### src/rtl/mux_arb_pkg.sv
// Shared types and the round-robin pick helper for the four-way mux arbiter.
package mux_arb_pkg;

    localparam int N_REQ = 4;
    localparam int SEL_W = 2;

    typedef enum logic [0:0] {
        IDLE  = 1'b0,
        GRANT = 1'b1
    } arb_state_e;

    // Returns {found, index}: the first requester at or after ptr (mod 4) not masked by excl.
    function automatic logic [SEL_W:0] rr_pick(
        input logic [N_REQ-1:0] req_v,
        input logic [SEL_W-1:0] ptr,
        input logic [N_REQ-1:0] excl
    );
        logic [SEL_W:0]   res;
        logic [SEL_W-1:0] idx;
        res = {1'b0, {SEL_W{1'b0}}};
        for (int k = 0; k < N_REQ; k++) begin
            idx = ptr + SEL_W'(k);
            if (!res[SEL_W] && req_v[idx] && !excl[idx]) begin
                res = {1'b1, idx};
            end
        end
        return res;
    endfunction

    function automatic logic [N_REQ-1:0] idx2oh(input logic [SEL_W-1:0] idx);
        logic [N_REQ-1:0] oh;
        oh = {N_REQ{1'b0}};
        oh[idx] = 1'b1;
        return oh;
    endfunction

endpackage

### src/rtl/mux4_dp.sv
// DW-wide 4:1 data mux used as the shared datapath of the arbiter.
module mux4_dp #(
    parameter int DW = 1
) (
    input  logic [DW-1:0] a,
    input  logic [DW-1:0] b,
    input  logic [DW-1:0] c,
    input  logic [DW-1:0] d,
    input  logic [1:0]    sel,
    output logic [DW-1:0] y
);

    // Lane select.
    always_comb begin
        y = {DW{1'b0}};
        case (sel)
            2'd0:    y = a;
            2'd1:    y = b;
            2'd2:    y = c;
            2'd3:    y = d;
            default: y = {DW{1'b0}};
        endcase
    end

endmodule

### src/rtl/mux_rr_arbiter.sv
// Round-robin arbiter granting one of four requesters ownership of a shared 4:1 mux.
// Optional per-owner grant timeout enabled by defining MUX_ARB_TIMEOUT_EN.
module mux_rr_arbiter
    import mux_arb_pkg::*;
#(
    parameter int DW       = 1,
    parameter int MAX_HOLD = 8
) (
    input  logic          clk,
    input  logic          rst_n,
    input  logic [3:0]    req,
    input  logic [DW-1:0] a,
    input  logic [DW-1:0] b,
    input  logic [DW-1:0] c,
    input  logic [DW-1:0] d,
    output logic [3:0]    gnt,
    output logic [1:0]    sel,
    output logic          busy,
    output logic [DW-1:0] out
);

    if (MAX_HOLD < 1) begin : g_bad_max_hold
        $error("mux_rr_arbiter: MAX_HOLD must be >= 1");
    end

    arb_state_e       state_r, state_nxt_s;
    logic [N_REQ-1:0] gnt_r, gnt_nxt_s;
    logic [SEL_W-1:0] sel_r, sel_nxt_s;
    logic             busy_r, busy_nxt_s;
    logic [SEL_W-1:0] ptr_r, ptr_nxt_s;
    logic [SEL_W-1:0] rot_ptr_s;
    logic [SEL_W:0]   idle_pick_s, rel_pick_s;
    logic             force_s, release_s;
    logic [DW-1:0]    y_s;

    // On release the search restarts just past the outgoing owner, which never competes.
    assign rot_ptr_s   = sel_r + 2'd1;
    assign idle_pick_s = rr_pick(req, ptr_r, 4'b0000);
    assign rel_pick_s  = rr_pick(req, rot_ptr_s, gnt_r);
    assign release_s   = (state_r == GRANT) && (!req[sel_r] || force_s);

`ifdef MUX_ARB_TIMEOUT_EN
    localparam int HOLD_W = (MAX_HOLD > 1) ? $clog2(MAX_HOLD) : 1;
    localparam logic [HOLD_W-1:0] HOLD_MAX = HOLD_W'(MAX_HOLD - 1);

    logic [HOLD_W-1:0] hold_cnt_r, hold_nxt_s;

    assign force_s = (hold_cnt_r == HOLD_MAX) && rel_pick_s[SEL_W];

    // Hold counter: counts cycles of the current owner, saturates for a sole requester.
    always_comb begin
        hold_nxt_s = {HOLD_W{1'b0}};
        if ((state_r == GRANT) && !release_s) begin
            if (hold_cnt_r != HOLD_MAX) begin
                hold_nxt_s = hold_cnt_r + HOLD_W'(1);
            end else begin
                hold_nxt_s = hold_cnt_r;
            end
        end else begin
            hold_nxt_s = {HOLD_W{1'b0}};
        end
    end

    // Hold counter register.
    always_ff @(posedge clk) begin
        if (!rst_n) begin
            hold_cnt_r <= {HOLD_W{1'b0}};
        end else begin
            hold_cnt_r <= hold_nxt_s;
        end
    end
`else
    assign force_s = 1'b0;
`endif

    // Arbitration FSM next-state and registered-output values.
    always_comb begin
        state_nxt_s = state_r;
        gnt_nxt_s   = gnt_r;
        sel_nxt_s   = sel_r;
        busy_nxt_s  = busy_r;
        ptr_nxt_s   = ptr_r;
        case (state_r)
            IDLE: begin
                if (idle_pick_s[SEL_W]) begin
                    state_nxt_s = GRANT;
                    sel_nxt_s   = idle_pick_s[SEL_W-1:0];
                    gnt_nxt_s   = idx2oh(idle_pick_s[SEL_W-1:0]);
                    busy_nxt_s  = 1'b1;
                end else begin
                    state_nxt_s = IDLE;
                end
            end
            GRANT: begin
                if (release_s) begin
                    ptr_nxt_s = rot_ptr_s;
                    if (rel_pick_s[SEL_W]) begin
                        state_nxt_s = GRANT;
                        sel_nxt_s   = rel_pick_s[SEL_W-1:0];
                        gnt_nxt_s   = idx2oh(rel_pick_s[SEL_W-1:0]);
                        busy_nxt_s  = 1'b1;
                    end else begin
                        state_nxt_s = IDLE;
                        gnt_nxt_s   = 4'b0000;
                        busy_nxt_s  = 1'b0;
                    end
                end else begin
                    state_nxt_s = GRANT;
                end
            end
            default: begin
                state_nxt_s = IDLE;
                gnt_nxt_s   = 4'b0000;
                busy_nxt_s  = 1'b0;
            end
        endcase
    end

    // Arbitration state and output registers.
    always_ff @(posedge clk) begin
        if (!rst_n) begin
            state_r <= IDLE;
            gnt_r   <= 4'b0000;
            sel_r   <= 2'd0;
            busy_r  <= 1'b0;
            ptr_r   <= 2'd0;
        end else begin
            state_r <= state_nxt_s;
            gnt_r   <= gnt_nxt_s;
            sel_r   <= sel_nxt_s;
            busy_r  <= busy_nxt_s;
            ptr_r   <= ptr_nxt_s;
        end
    end

    mux4_dp #(.DW(DW)) u_dp (
        .a   (a),
        .b   (b),
        .c   (c),
        .d   (d),
        .sel (sel_r),
        .y   (y_s)
    );

    assign gnt  = gnt_r;
    assign sel  = sel_r;
    assign busy = busy_r;
    assign out  = busy_r ? y_s : {DW{1'b0}};

endmodule

### config.mk
export PLATFORM = asap7
export DESIGN_NAME = mux_rr_arbiter
export DESIGN_NICKNAME = d
export VERILOG_FILES = /design/src/rtl/mux_arb_pkg.sv /design/src/rtl/mux4_dp.sv /design/src/rtl/mux_rr_arbiter.sv
export SDC_FILE = /design/constraint.sdc
export NUM_CORES = 1
export LEC_CHECK = 0
export ABC_AREA = 1
export BUFFER_PORTS_ARGS = -buffer_cell BUFx2_ASAP7_75t_R
export CELL_PAD_IN_SITES_DETAIL_PLACEMENT = 0
export CELL_PAD_IN_SITES_GLOBAL_PLACEMENT = 1
export CORE_AREA = 1 1 12.8 8.3
export CORNER = BC
export DETAILED_ROUTE_END_ITERATION = 8
export DIE_AREA = 0 0 13.8 9.3
export HOLD_SLACK_MARGIN = 6.0
export PLACE_DENSITY_LB_ADDON = 0.3
export SLEW_MARGIN = 20
export SYNTH_ARGS = -nofsm -noshare
export SYNTH_HDL_FRONTEND = slang
export SYNTH_SLANG_ARGS = --single-unit
### constraint.sdc
# times in ps, capacitances in fF
create_clock -name clk -period 395 [get_ports clk]
set_input_delay 79 -clock clk [delete_from_list [all_inputs] [get_ports clk]]
set_output_delay 79 -clock clk [all_outputs]
set_load 1 [all_outputs]
; ---- Yosys cells after proc, flatten, opt, wreduce, memory -nomap -nowiden
; Cells that the tools add are included.
[totals]
ff_bits = 10
inputBits = 10
out_inout_bits = 8
wordCells = 131
[op_classes]
n_addsub = 7
n_lt_le_gt_ge = 13
n_eq_ne = 6
mux = 63
bitwise_logic = 1
n_reduce_logical = 36
[ops]
columns = cell, count
row1 = binary-select mux 1 bit (select 2 bit), 17
row2 = "less-than comparator 2 x 3 -> 1 bit, second input constant", 11
row3 = 2-to-1 mux 1 bit, 25
row4 = 2-to-1 mux 3 bit, 8
row5 = logical AND 1 bit, 17
row6 = zero test 1 bit, 15
row7 = 2-to-1 mux 4 bit, 3
row8 = "adder 2 bit, second input constant", 4
row9 = one-hot mux 4 bit (2 select lines), 1
row10 = "adder 2 x 1 -> 2 bit, second input constant", 3
row11 = 2-to-1 mux 2 bit, 3
row12 = demux 1 bit (select 2 bit), 2
row13 = "equality test 2 bit, second input constant", 2
row14 = "greater-or-equal comparator 2 x 1 -> 1 bit, second input constant", 2
row15 = "inequality test 2 x 1 -> 1 bit, second input constant", 2
row16 = one-hot mux 1 bit (2 select lines), 2
row17 = one-hot mux 1 bit (4 select lines), 1
row18 = one-hot mux 2 bit (2 select lines), 1
row19 = AND reduction 2 bit, 2
row20 = AND reduction 3 bit, 1
row21 = "equality test 2 x 1 -> 1 bit, second input constant", 1
row22 = zero test 2 bit, 1
row23 = "inequality test 2 bit, second input constant", 1
row24 = NOT 1 bit, 1

; ---- Depth between registers and ports, before layout
; Gate-level depths: netlist of the first run.
[depth]
word_depth = 25
ltp_mapped = 13
mapped_depth_nobuf = 12

; ---- Modules after synthesis
; A second synthesis of the first run with hierarchy kept.
[unflattened]
hier_cells = 181
hier_area_um2 = 19.537
[by_module_without_submodules]
columns = module, instances, cells_per_inst, area_each_um2, seq_area_each_um2
row1 = mux_rr_arbiter, 1, 169, 18.517, 2.916
row2 = mux4_dp, 1, 12, 1.021, 0.000

; ---- Worst setup path after synthesis of the first run
; OpenSTA, ideal clock, no wires.
[synth_path]
kind = input to register
from = in req[0]
to = reg busy_r, in the netlist busy
setup_ps = 14.9
arrival_time_ps = 234.0
required_time_ps = 380.1
slack_ps = 146.1
path_stages = 11
n_path_buf = 1
cell_sequence = BUFx2 NAND2x1 OAI21x1 AND2x2 AOI21x1 NAND2x1 INVx1 AOI21x1 INVx2 AO21x1 AND2x4
[synth_between]
elab_chain_len = 19
elab_cells_between_ends = 54
classes_between = 2 x eq/ne / 29 x mux / 23 x reduce/logical
[synth_rtl]
columns = item, line
row1 = start: declaration, mux_rr_arbiter.sv:11  ; input logic [3:0] req,
row2 = binary-select mux 1 bit (select 2 bit), mux_arb_pkg.sv:23  ; if (!res[SEL_W] && req_v[idx] && !excl[idx]) begin
row3 = 2-to-1 mux 1 bit (implied by the code), mux_arb_pkg.sv:23
row4 = logical AND 1 bit, mux_arb_pkg.sv:23
row5 = 2-to-1 mux 3 bit, mux_arb_pkg.sv:23
row6 = zero test 1 bit, mux_arb_pkg.sv:23
row7 = logical AND 1 bit (2 in a row), mux_arb_pkg.sv:23
row8 = 2-to-1 mux 3 bit, mux_arb_pkg.sv:23
row9 = zero test 1 bit, mux_arb_pkg.sv:23
row10 = logical AND 1 bit (2 in a row), mux_arb_pkg.sv:23
row11 = 2-to-1 mux 3 bit, mux_arb_pkg.sv:23
row12 = zero test 1 bit, mux_arb_pkg.sv:23
row13 = logical AND 1 bit (2 in a row), mux_arb_pkg.sv:23
row14 = 2-to-1 mux 3 bit, mux_arb_pkg.sv:23
row15 = 2-to-1 mux 1 bit, mux_rr_arbiter.sv:97  ; if (rel_pick_s[SEL_W]) begin
row16 = 2-to-1 mux 1 bit, mux_rr_arbiter.sv:95  ; if (release_s) begin
row17 = one-hot mux 1 bit (2 select lines), mux_rr_arbiter.sv:83  ; case (state_r)
row18 = end signal: assignment, mux_rr_arbiter.sv:131  ; busy_r <= busy_nxt_s;
row19 = end: declaration, mux_rr_arbiter.sv:29  ; logic busy_r, busy_nxt_s;
; Several ways; a longest one is shown, not always the timed one. The select of a mux whose other input is x is not followed.
; A chain may end at the register's enable or synchronous reset.

; ---- Final worst setup path of the first run
[layout_path]
from = reg sel_r[0], in the netlist sel[0]
to = out out
[layout_between]
elab_chain_len = 3
elab_cells_between_ends = 6
classes_between = 3 x eq/ne / 2 x mux / 1 x reduce/logical
[layout_rtl]
columns = item, line
row1 = start: declaration, mux_rr_arbiter.sv:28  ; logic [SEL_W-1:0] sel_r, sel_nxt_s;
row2 = start signal: assignment, mux_rr_arbiter.sv:130  ; sel_r <= sel_nxt_s;
row3 = "equality test 2 bit, or another cell as far along", mux4_dp.sv:16  ; case (sel)
row4 = one-hot mux 1 bit (4 select lines) *, mux4_dp.sv:16
row5 = 2-to-1 mux 1 bit *, mux_rr_arbiter.sv:148  ; assign out = busy_r ? y_s : {DW{1'b0}};
row6 = end: declaration, mux_rr_arbiter.sv:19  ; output logic [DW-1:0] out
; Mark *: on every way between the ends. The rest lies on a longest branch, timed or not.

==> metrics.csv, run 1 <==
metric,value,unit
Clock Root Buffer,BUFx4,
Yosys cell types,26,
power density cells,25600,nW/um^2
placed wire-length estimate,344,um
Psw,307,uW
data required time of the worst path,316,ps
drt via density,5.78,
post-layout min period,322,ps
syn avg cell area,0.108,sq um
grt ovf,0,
"Area growth, synth to finish",13.4,%
outcome,"finished, final reports clean",
IO Pins,18,
CTS buffer count,3,
synthesized flop and latch total,10,
RSZ-0062 raised after global routing,no,
syn nets,183,
CTS tree,done,
sequential area share after synthesis,15.6,%
Post-DRT Antenna Nets,0,
register share of total power,18.9,%
M2 wire length,218,um
post_cts resized,0,
"CTS clk-pin slew, worst paths",12,ps
ant diodes,0,
CP cell instances,INVx4 > AO21x1 > AO32x1 > OA211x2 > BUFx2,
switch share,56.6,%
Final GP Congestion,0.525,
crit start category,flop,
DR iter-0 viols,19,
Worst slew margin,57.9,%
Pleak,11.7,nW
WHS,59.4,ps
row count,26,
first-pass GRT wire length,635,um
core area,82.6,sq um
number of port buffers,17,
routed via count,1386,
Fin Setup TNS,0,ps
DRC Markers,0,
post-synthesis cell area,18.7,sq um
share of layout cells above drive strength 1,23.4,%
Critical-path top delay cell,DFFHQNx1,
Clock Power Share,7.2,%
drt total wl,397,um
critical path arrival,243,ps
fmax,3.11,GHz
skew final,1.47,ps
critical path class,flop to output port,
CP peak stage delay,91,ps
Comb pwr share,73.9,%
Worst-Skew Late Latency,36,ps
# hold bufs at CTS,0,
Worst setup EP type,output port,
"commonest non-fill, non-tap cells in the layout","INVx1, AOI21x1, NAND2x1, NOR2x1, BUFx2",
post-route cell area,21.2,sq um
M4 WL post-DR,16,um
vias in the first global route,1295,
fillers,389,
Avg WL per Cell,1.65,um
Placed Area,20.8,sq um
Int Pwr,236,uW
final setup fails,0,
Final period util,81.5,%
Post-CTS Setup Bufs,0,
Hold Fails Final Rpt,0,
maximum clock insertion buffer count,2,
M3 routed WL,153,um
die width,13.8,um
htree depth,1,
Die Ht,9.30,um
cells after synthesis,173,
Hold Path Class,flop to flop,
gr usage total,3.87,%
Die ar.,128,sq um
Max VDD drop,3.28,mV
largest net degree at the start of global routing,17,
layout net count,199,
Maximum Capacitance Violations,0,
Worst Tran Pin Value,135,ps
Slew Limit Fails,0,
Synth Warn #,1,
starting density of the core,22.7,%
Num Clock Sinks,10,
DR pass1 iterations,3,
worst-path fanout max,16,
## per-layer routing
layer	part of all wire, %	GRT usage (%)
M7	0	0
M6	0	0
M5	2.0	0.559
M4	4.0	1.28
M3	39	5.97
M2	55	11.0
## layout make-up
type	count	area [sq um]	share of cell area (%)
Clock buffer	4	0.423	1.99
Tap cell	52	1.52	7.14
Multi-Input combinational cell	127	13.7	64.6
Inverter	30	1.43	6.73
Timing Repair Buffer	17	1.24	5.83
Sequential cell	10	2.92	13.7
## critical path, delay by kind of cell (launching register included)
| family | cells | cell delay (ps) |
|---|---|---|
| DFF | 1 | 91 |
| AOI/OAI and AO/OA | 3 | 69 |
| buffers and inverters | 2 | 43 |
## final timing paths
kind,start,endpoint,slack [ps],cells after the start
worst max-delay path,sel[0],out,73,5
worst max register to register,sel[0],busy,111,10
worst min register to register,ptr_r[1],ptr_r[1],59,2
worst min-delay path,ptr_r[1],ptr_r[1],59,2
## registers in the layout, summed over array words and instances (netlist names)
signal   count
busy         1
ptr_r        2
sel          2
state_r      1
gnt          4
## synth_stat cells
master / instances / area (sq um)
AOI21x1: 26 / 3.03
NOR3x1: 4 / 0.642
XOR2x2: 1 / 0.160
NAND2x2: 3 / 0.437
XNOR2x1: 1 / 0.175
INVx1: 26 / 1.14
BUFx6f: 3 / 0.437
OR3x1: 1 / 0.0875
BUFx3: 1 / 0.0875
BUFx2: 2 / 0.146
NOR2x1: 17 / 1.49
OA211x2: 1 / 0.117
NOR2x2: 1 / 0.146
NAND3x1: 5 / 0.802
AO21x1: 10 / 0.875
AND2x2: 6 / 0.525
NAND2x1: 25 / 2.19
OAI21x1: 16 / 1.87
OA21x2: 5 / 0.510
AO31x2: 1 / 0.233
INVx2: 2 / 0.117
AO32x1: 1 / 0.117
INVx4: 2 / 0.175
AND3x1: 2 / 0.175
AND2x4: 1 / 0.146
DFFHQNx1: 10 / 2.92
## cell families after synthesis
family,count (synthesis),synth area share [%]
buffers and inverters,36,11.2
XOR/XNOR,2,1.79
AO/OA/AOI/OAI,60,36.0
AND/OR/NAND/NOR,65,35.4
flip-flops,10,15.6
## metrics by stage
step | setup slack [ps] | util [%] | instances | power, mW
finish | 73.1 | 25.7 | 240 | 0.543
detailed placement | 109 | 25.2 | 236 | 0.508
CTS | 72.1 | 25.7 | 240 | 0.548
floorplan | 146 | - | 173 | 0.467
global placement | 112 | 25.2 | 236 | 0.511
global route | 66.1 | 25.7 | 240 | 0.567
## power groups by stage
stage	clock network, mW	registers [mW]	logic [mW]
CTS	0.0399	0.103	0.405
global placement	0	0.105	0.406
detailed placement	0	0.104	0.403
finish	0.0392	0.102	0.401
floorplan	0	0.0806	0.386
global route	0.0408	0.105	0.421
Note: power is estimated with default switching activity, not from simulation.
==> run 2: changes to the inputs <==
==> constraint.sdc (replaced) <==
# times in ps, capacitances in fF
create_clock -name clk -period 270 [get_ports clk]
set_input_delay 54 -clock clk [delete_from_list [all_inputs] [get_ports clk]]
set_output_delay 54 -clock clk [all_outputs]
set_load 1 [all_outputs]
==> run 2 against run 1 <==
  * Die area is the same
  * Register-to-register slack lost 77 ps
  * First-iteration DRC count grew 5.3%
  * Critical endpoint unchanged
  * Routed wire length grew 1.0%
  * Flip-flop and latch count is the same
==> metrics.csv, run 2 (synthesis gave the netlist of run 1 again) <==
metric,value,unit,change
fmax,3.90,GHz,
Max VDD drop,4.32,mV,+32%
outcome,"finished, final reports clean",,
grt ovf,0,,unchanged
DRC Markers,0,,unchanged
Avg WL per Cell,1.65,um,-0.24%
Num Clock Sinks,10,,unchanged
final setup fails,0,,unchanged
power density cells,37300,nW/um^2,+46%
crit start category,flop,,
IO Pins,18,,unchanged
Post-DRT Antenna Nets,0,,unchanged
CTS buffer count,3,,unchanged
RSZ-0062 raised after global routing,no,,
Worst slew margin,78.3,%,+20 points
starting density of the core,22.7,%,unchanged
largest net degree at the start of global routing,17,,unchanged
die width,13.8,um,unchanged
HP Start,rst_n,,
Clock Root Buffer,BUFx4,,
Slew Limit Fails,0,,unchanged
fillers,413,,+6.2%
max reg flops,4,,unchanged
data required time of the worst path,216,ps,-100 ps
share of layout cells above drive strength 1,24.6,%,+1.2 points
Final period util,94.9,%,
DR iter-0 viols,20,,+1
Post-Place Cells,239,,+1.3%
skew final,1.24,ps,-0.233 ps
first-pass GRT wire length,643,um,+1.3%
"non-filler cells, final",243,,+1.3%
Die Ht,9.30,um,unchanged
critical path arrival,202,ps,-41 ps
Final GP Congestion,0.519,,-1.1%
gr usage total,3.95,%,+0.077 points
"CTS clk-pin slew, worst paths",12,ps,about the same
htree depth,1,,unchanged
layout net count,202,,+1.5%
Hold Fails Final Rpt,0,,unchanged
placed wire-length estimate,349,um,+1.5%
Maximum Capacitance Violations,0,,unchanged
Hold Path Class,primary input to flop,,
Worst Reg-to-Reg Cells,11,,+1
"commonest non-fill, non-tap cells in the layout","INVx1, AOI21x1, NAND2x1, NOR2x1, BUFx2",,
Fin Setup TNS,0,ps,unchanged
post-layout min period,256,ps,
# hold bufs at CTS,0,,unchanged
number of port buffers,17,,unchanged
RR Endpoint,gnt[2],,
worst-path fanout max,7,,-9
Pleak,12.2,nW,+3.5%
CTS tree,done,,
Worst-Skew Late Latency,36,ps,about the same
"Area growth, synth to finish",15.1,%,
R2R Path Start,sel[0],,
Worst setup EP type,output port,,
critical path class,flop to output port,,
drt total wl,401,um,+1.0%
DR pass1 iterations,2,,-1
drt via density,5.88,,+1.8%
routed via count,1428,,+3.0%
maximum clock insertion buffer count,2,,unchanged
post_cts resized,0,,unchanged
R2R Setup Slk,34,ps,-77 ps
vias in the first global route,1329,,+2.6%
Worst Tran Pin Value,69.6,ps,-65.2 ps
row count,26,,unchanged
Post-CTS Setup Bufs,0,,unchanged
ant diodes,0,,unchanged
Worst Hold Depth,2,,unchanged
Die ar.,128,sq um,unchanged
Hold EP,state_r,,
core area,82.6,sq um,unchanged
## run 2: how the worst max path moves through the flow
stage / start / end / slack [ps] / depth (start not counted)
after floorplan: req[0] / busy / 46 / 11
after global placement: sel[0] / busy / 27 / 11
after detailed placement: sel[0] / busy / 29 / 11
after CTS: sel[1] / out / 14 / 6
after global routing: sel[1] / out / 9 / 6
final: sel[1] / out / 14 / 6
## run 2: critical path, cell delays in order, from the launching register on
cell and delay, ps:
DFFHQNx1 45, BUFx3 23, INVx2 15, OR3x1 22, AO32x1 21, OA211x2 25
BUFx2 14
## run 2: power by group
part | internal [mW] | switching, mW
sequential | 0.0949 | 0.0335
clock | 0.0353 | 0.0211
combinational | 0.219 | 0.400
total | 0.350 | 0.455
## run 2: metal layers
metal  part of all wire, %  wire (um)  global-route usage, %  vias up
M1                       -          -                      -      592
M2                      55        221                   11.4      779
M3                      38        151                   5.92       44
M4                     4.0         16                   1.16       13
M5                     3.0         12                  0.789        0
M6                       0          0                      0        0
M7                       0          0                      0        -
## run 2: per-stage QoR
stage	utilization (%)	hold slack [ps]	worst slack, ps	cell area, sq um	total power [mW]
after CTS	26.1	35.0	13.5	21.6	0.810
after detailed placement	25.6	58.4	29.5	21.1	0.752
after global placement	25.6	58.5	26.9	21.1	0.758
final	26.1	35.7	13.8	21.6	0.804
after floorplan	-	52.4	46.1	18.7	0.682
after global routing	26.1	35.2	8.78	21.6	0.841
## run 2: area by class of cell
| cell class | instances | area, sq um | share of cell area [%] |
|---|---|---|---|
| clock buffer | 4 | 0.423 | 1.96 |
| timing repair buffer | 20 | 1.56 | 7.23 |
| inverter | 30 | 1.43 | 6.63 |
| tap | 52 | 1.52 | 7.03 |
| multi-input combinational | 127 | 13.7 | 63.6 |
| sequential | 10 | 2.92 | 13.5 |
==> run 3: changes to the inputs <==
--- a/config.mk
+++ b/config.mk
@@ -7,14 +7,13 @@
 export LEC_CHECK = 0
 export ABC_AREA = 1
 export BUFFER_PORTS_ARGS = -buffer_cell BUFx2_ASAP7_75t_R
-export CELL_PAD_IN_SITES_DETAIL_PLACEMENT = 0
-export CELL_PAD_IN_SITES_GLOBAL_PLACEMENT = 1
+export CAP_MARGIN = 10
 export CORE_AREA = 1 1 12.8 8.3
 export CORNER = BC
 export DETAILED_ROUTE_END_ITERATION = 8
 export DIE_AREA = 0 0 13.8 9.3
 export HOLD_SLACK_MARGIN = 6.0
-export PLACE_DENSITY_LB_ADDON = 0.3
+export PLACE_DENSITY = 0.39
 export SLEW_MARGIN = 20
 export SYNTH_ARGS = -nofsm -noshare
 export SYNTH_HDL_FRONTEND = slang
==> run 3 against run 2 <==
  * Clock skew increased by 0.24 ps
  * Worst setup slack lost 2.1 ps
  * Combinational power grew 1%
  * Sequential power shrank 5%
  * Fmax down 0.81%
  * Global-route usage rose by 0.19 points
  * Final area up 0.41%
  * Die area unchanged
  * First-iteration DRC count shrank 10%
  * Worst hold slack better by 1.7 ps
  * Critical path depth stayed put
  * Flip-flop and latch count is the same
  * Critical path type unchanged
  * Largest power group unchanged
  * Highest routed layer unchanged
==> metrics.csv, run 3 (synthesis gave the netlist of run 1 again) <==
metric,value,unit,change
Worst slew margin,82.9,%,+4.6 points
critical path class,flop to output port,,
final setup fails,0,,unchanged
Worst-Skew Late Latency,36,ps,about the same
Die Ht,9.30,um,unchanged
Worst Hold Depth,2,,unchanged
post-route cell area,21.7,sq um,+0.41%
power density cells,37300,nW/um^2,about the same
Placed Area,21.2,sq um,+0.41%
fmax,3.87,GHz,-0.81%
Maximum Capacitance Violations,0,,unchanged
"CTS clk-pin slew, worst paths",13,ps,about the same
Slew Limit Fails,0,,unchanged
drt via density,5.83,,-0.83%
M2 wire length,227,um,+2.7%
pre-CTS setup slack,26.6,ps,-2.88 ps
"commonest non-fill, non-tap cells in the layout","INVx1, AOI21x1, NAND2x1, NOR2x1, BUFx2",,
Hold Path Class,primary input to flop,,
M3 routed WL,160,um,+6.0%
critical path arrival,204,ps,+2 ps
Worst setup EP type,output port,,
core area,82.6,sq um,unchanged
HP Start,rst_n,,
WHS,37.3,ps,+1.67 ps
"non-filler cells, final",244,,+0.41%
Post-CTS Setup Bufs,0,,unchanged
R2R Setup Slk,32,ps,-2 ps
IO Pins,18,,unchanged
post-layout min period,258,ps,+2.09 ps
Die ar.,128,sq um,unchanged
RSZ-0062 raised after global routing,no,,
Worst Reg-to-Reg Cells,11,,unchanged
Max VDD drop,4.14,mV,-4.2%
number of port buffers,17,,unchanged
maximum clock insertion buffer count,2,,unchanged
drt total wl,419,um,+4.5%
DR pass1 iterations,2,,unchanged
DRC Markers,0,,unchanged
ant diodes,0,,unchanged
Final GP Congestion,0.531,,+2.4%
CTS tree,done,,
Final period util,95.6,%,+0.77 points
grt ovf,0,,unchanged
row count,26,,unchanged
Post-DRT Antenna Nets,0,,unchanged
R2R Path Start,sel[0],,
"Area growth, synth to finish",15.6,%,
Avg WL per Cell,1.72,um,+4.1%
Num Clock Sinks,10,,unchanged
Fin Setup TNS,0,ps,unchanged
Hold EP,state_r,,
crit start category,flop,,
post_cts resized,0,,unchanged
# hold bufs at CTS,0,,unchanged
routed via count,1422,,-0.42%
data required time of the worst path,216,ps,about the same
Clock Root Buffer,BUFx4,,
htree depth,1,,unchanged
vias in the first global route,1359,,+2.3%
Worst Tran Pin Value,54.9,ps,-14.7 ps
die width,13.8,um,unchanged
RR Endpoint,busy,,
worst-path fanout max,7,,unchanged
outcome,"finished, final reports clean",,
DR iter-0 viols,18,,-10%
Hold Fails Final Rpt,0,,unchanged
Post-Place Cells,240,,+0.42%
placed wire-length estimate,362,um,+3.7%
first-pass GRT wire length,660,um,+2.6%
gr usage total,4.13,%,+0.19 points
starting density of the core,22.7,%,unchanged
M4 WL post-DR,19,um,+19%
Pleak,12.2,nW,+0.53%
largest net degree at the start of global routing,16,,-1
max reg flops,4,,unchanged
layout net count,203,,+0.50%
CTS buffer count,3,,unchanged
final worst setup slack,11.8,ps,-2.09 ps
share of layout cells above drive strength 1,25.0,%,+0.39 points
skew final,1.47,ps,+0.236 ps
==> run 3: per-stage QoR <==
step	total power, mW	utilization, %
3_5_place_dp	0.754	25.7
3_3_place_gp	0.760	25.7
5_1_grt	0.843	26.2
2_1_floorplan	0.682	-
4_1_cts	0.812	26.2
6_report	0.807	26.2
==> run 3: worst max-delay path by stage <==
stage / from / endpoint / slack, ps
5_1_grt: sel[1] / out / 6
3_3_place_gp: req[0] / busy / 30
6_report: sel[1] / out / 12
3_5_place_dp: sel[0] / busy / 27
2_1_floorplan: req[0] / busy / 46
4_1_cts: sel[1] / out / 12
==> run 3: cell type report <==
cell class	instances	area [sq um]
Tap cell	52	1.52
Clock buffer	4	0.423
Fill cell	406	61.0
Sequential cell	10	2.92
Inverter	30	1.43
Multi-Input combinational cell	127	13.7
Timing Repair Buffer	21	1.65
==> run 3: power by group <==
part           switching (mW)  internal [mW]  total, mW
Sequential             0.0276         0.0948      0.122
Combinational           0.405          0.222      0.627
Clock                  0.0228         0.0354     0.0582
Total                   0.455          0.352      0.807
==> run 3: worst max-delay path, cell delays in order, from the launching register on <==
cell      delay [ps]
DFFHQNx1          46
BUFx3             23
INVx2             15
OR3x1             22
AO32x1            21
OA211x2           25
BUFx2             14
==> run 3: per-layer routing <==
layer	part of all wire (%)	track usage (%)	up-vias
M1	-	-	594
M2	54	11.0	775
M3	38	6.87	39
M4	4.5	1.31	14
M5	2.6	0.888	0
M6	0	0	0
M7	0	0	-
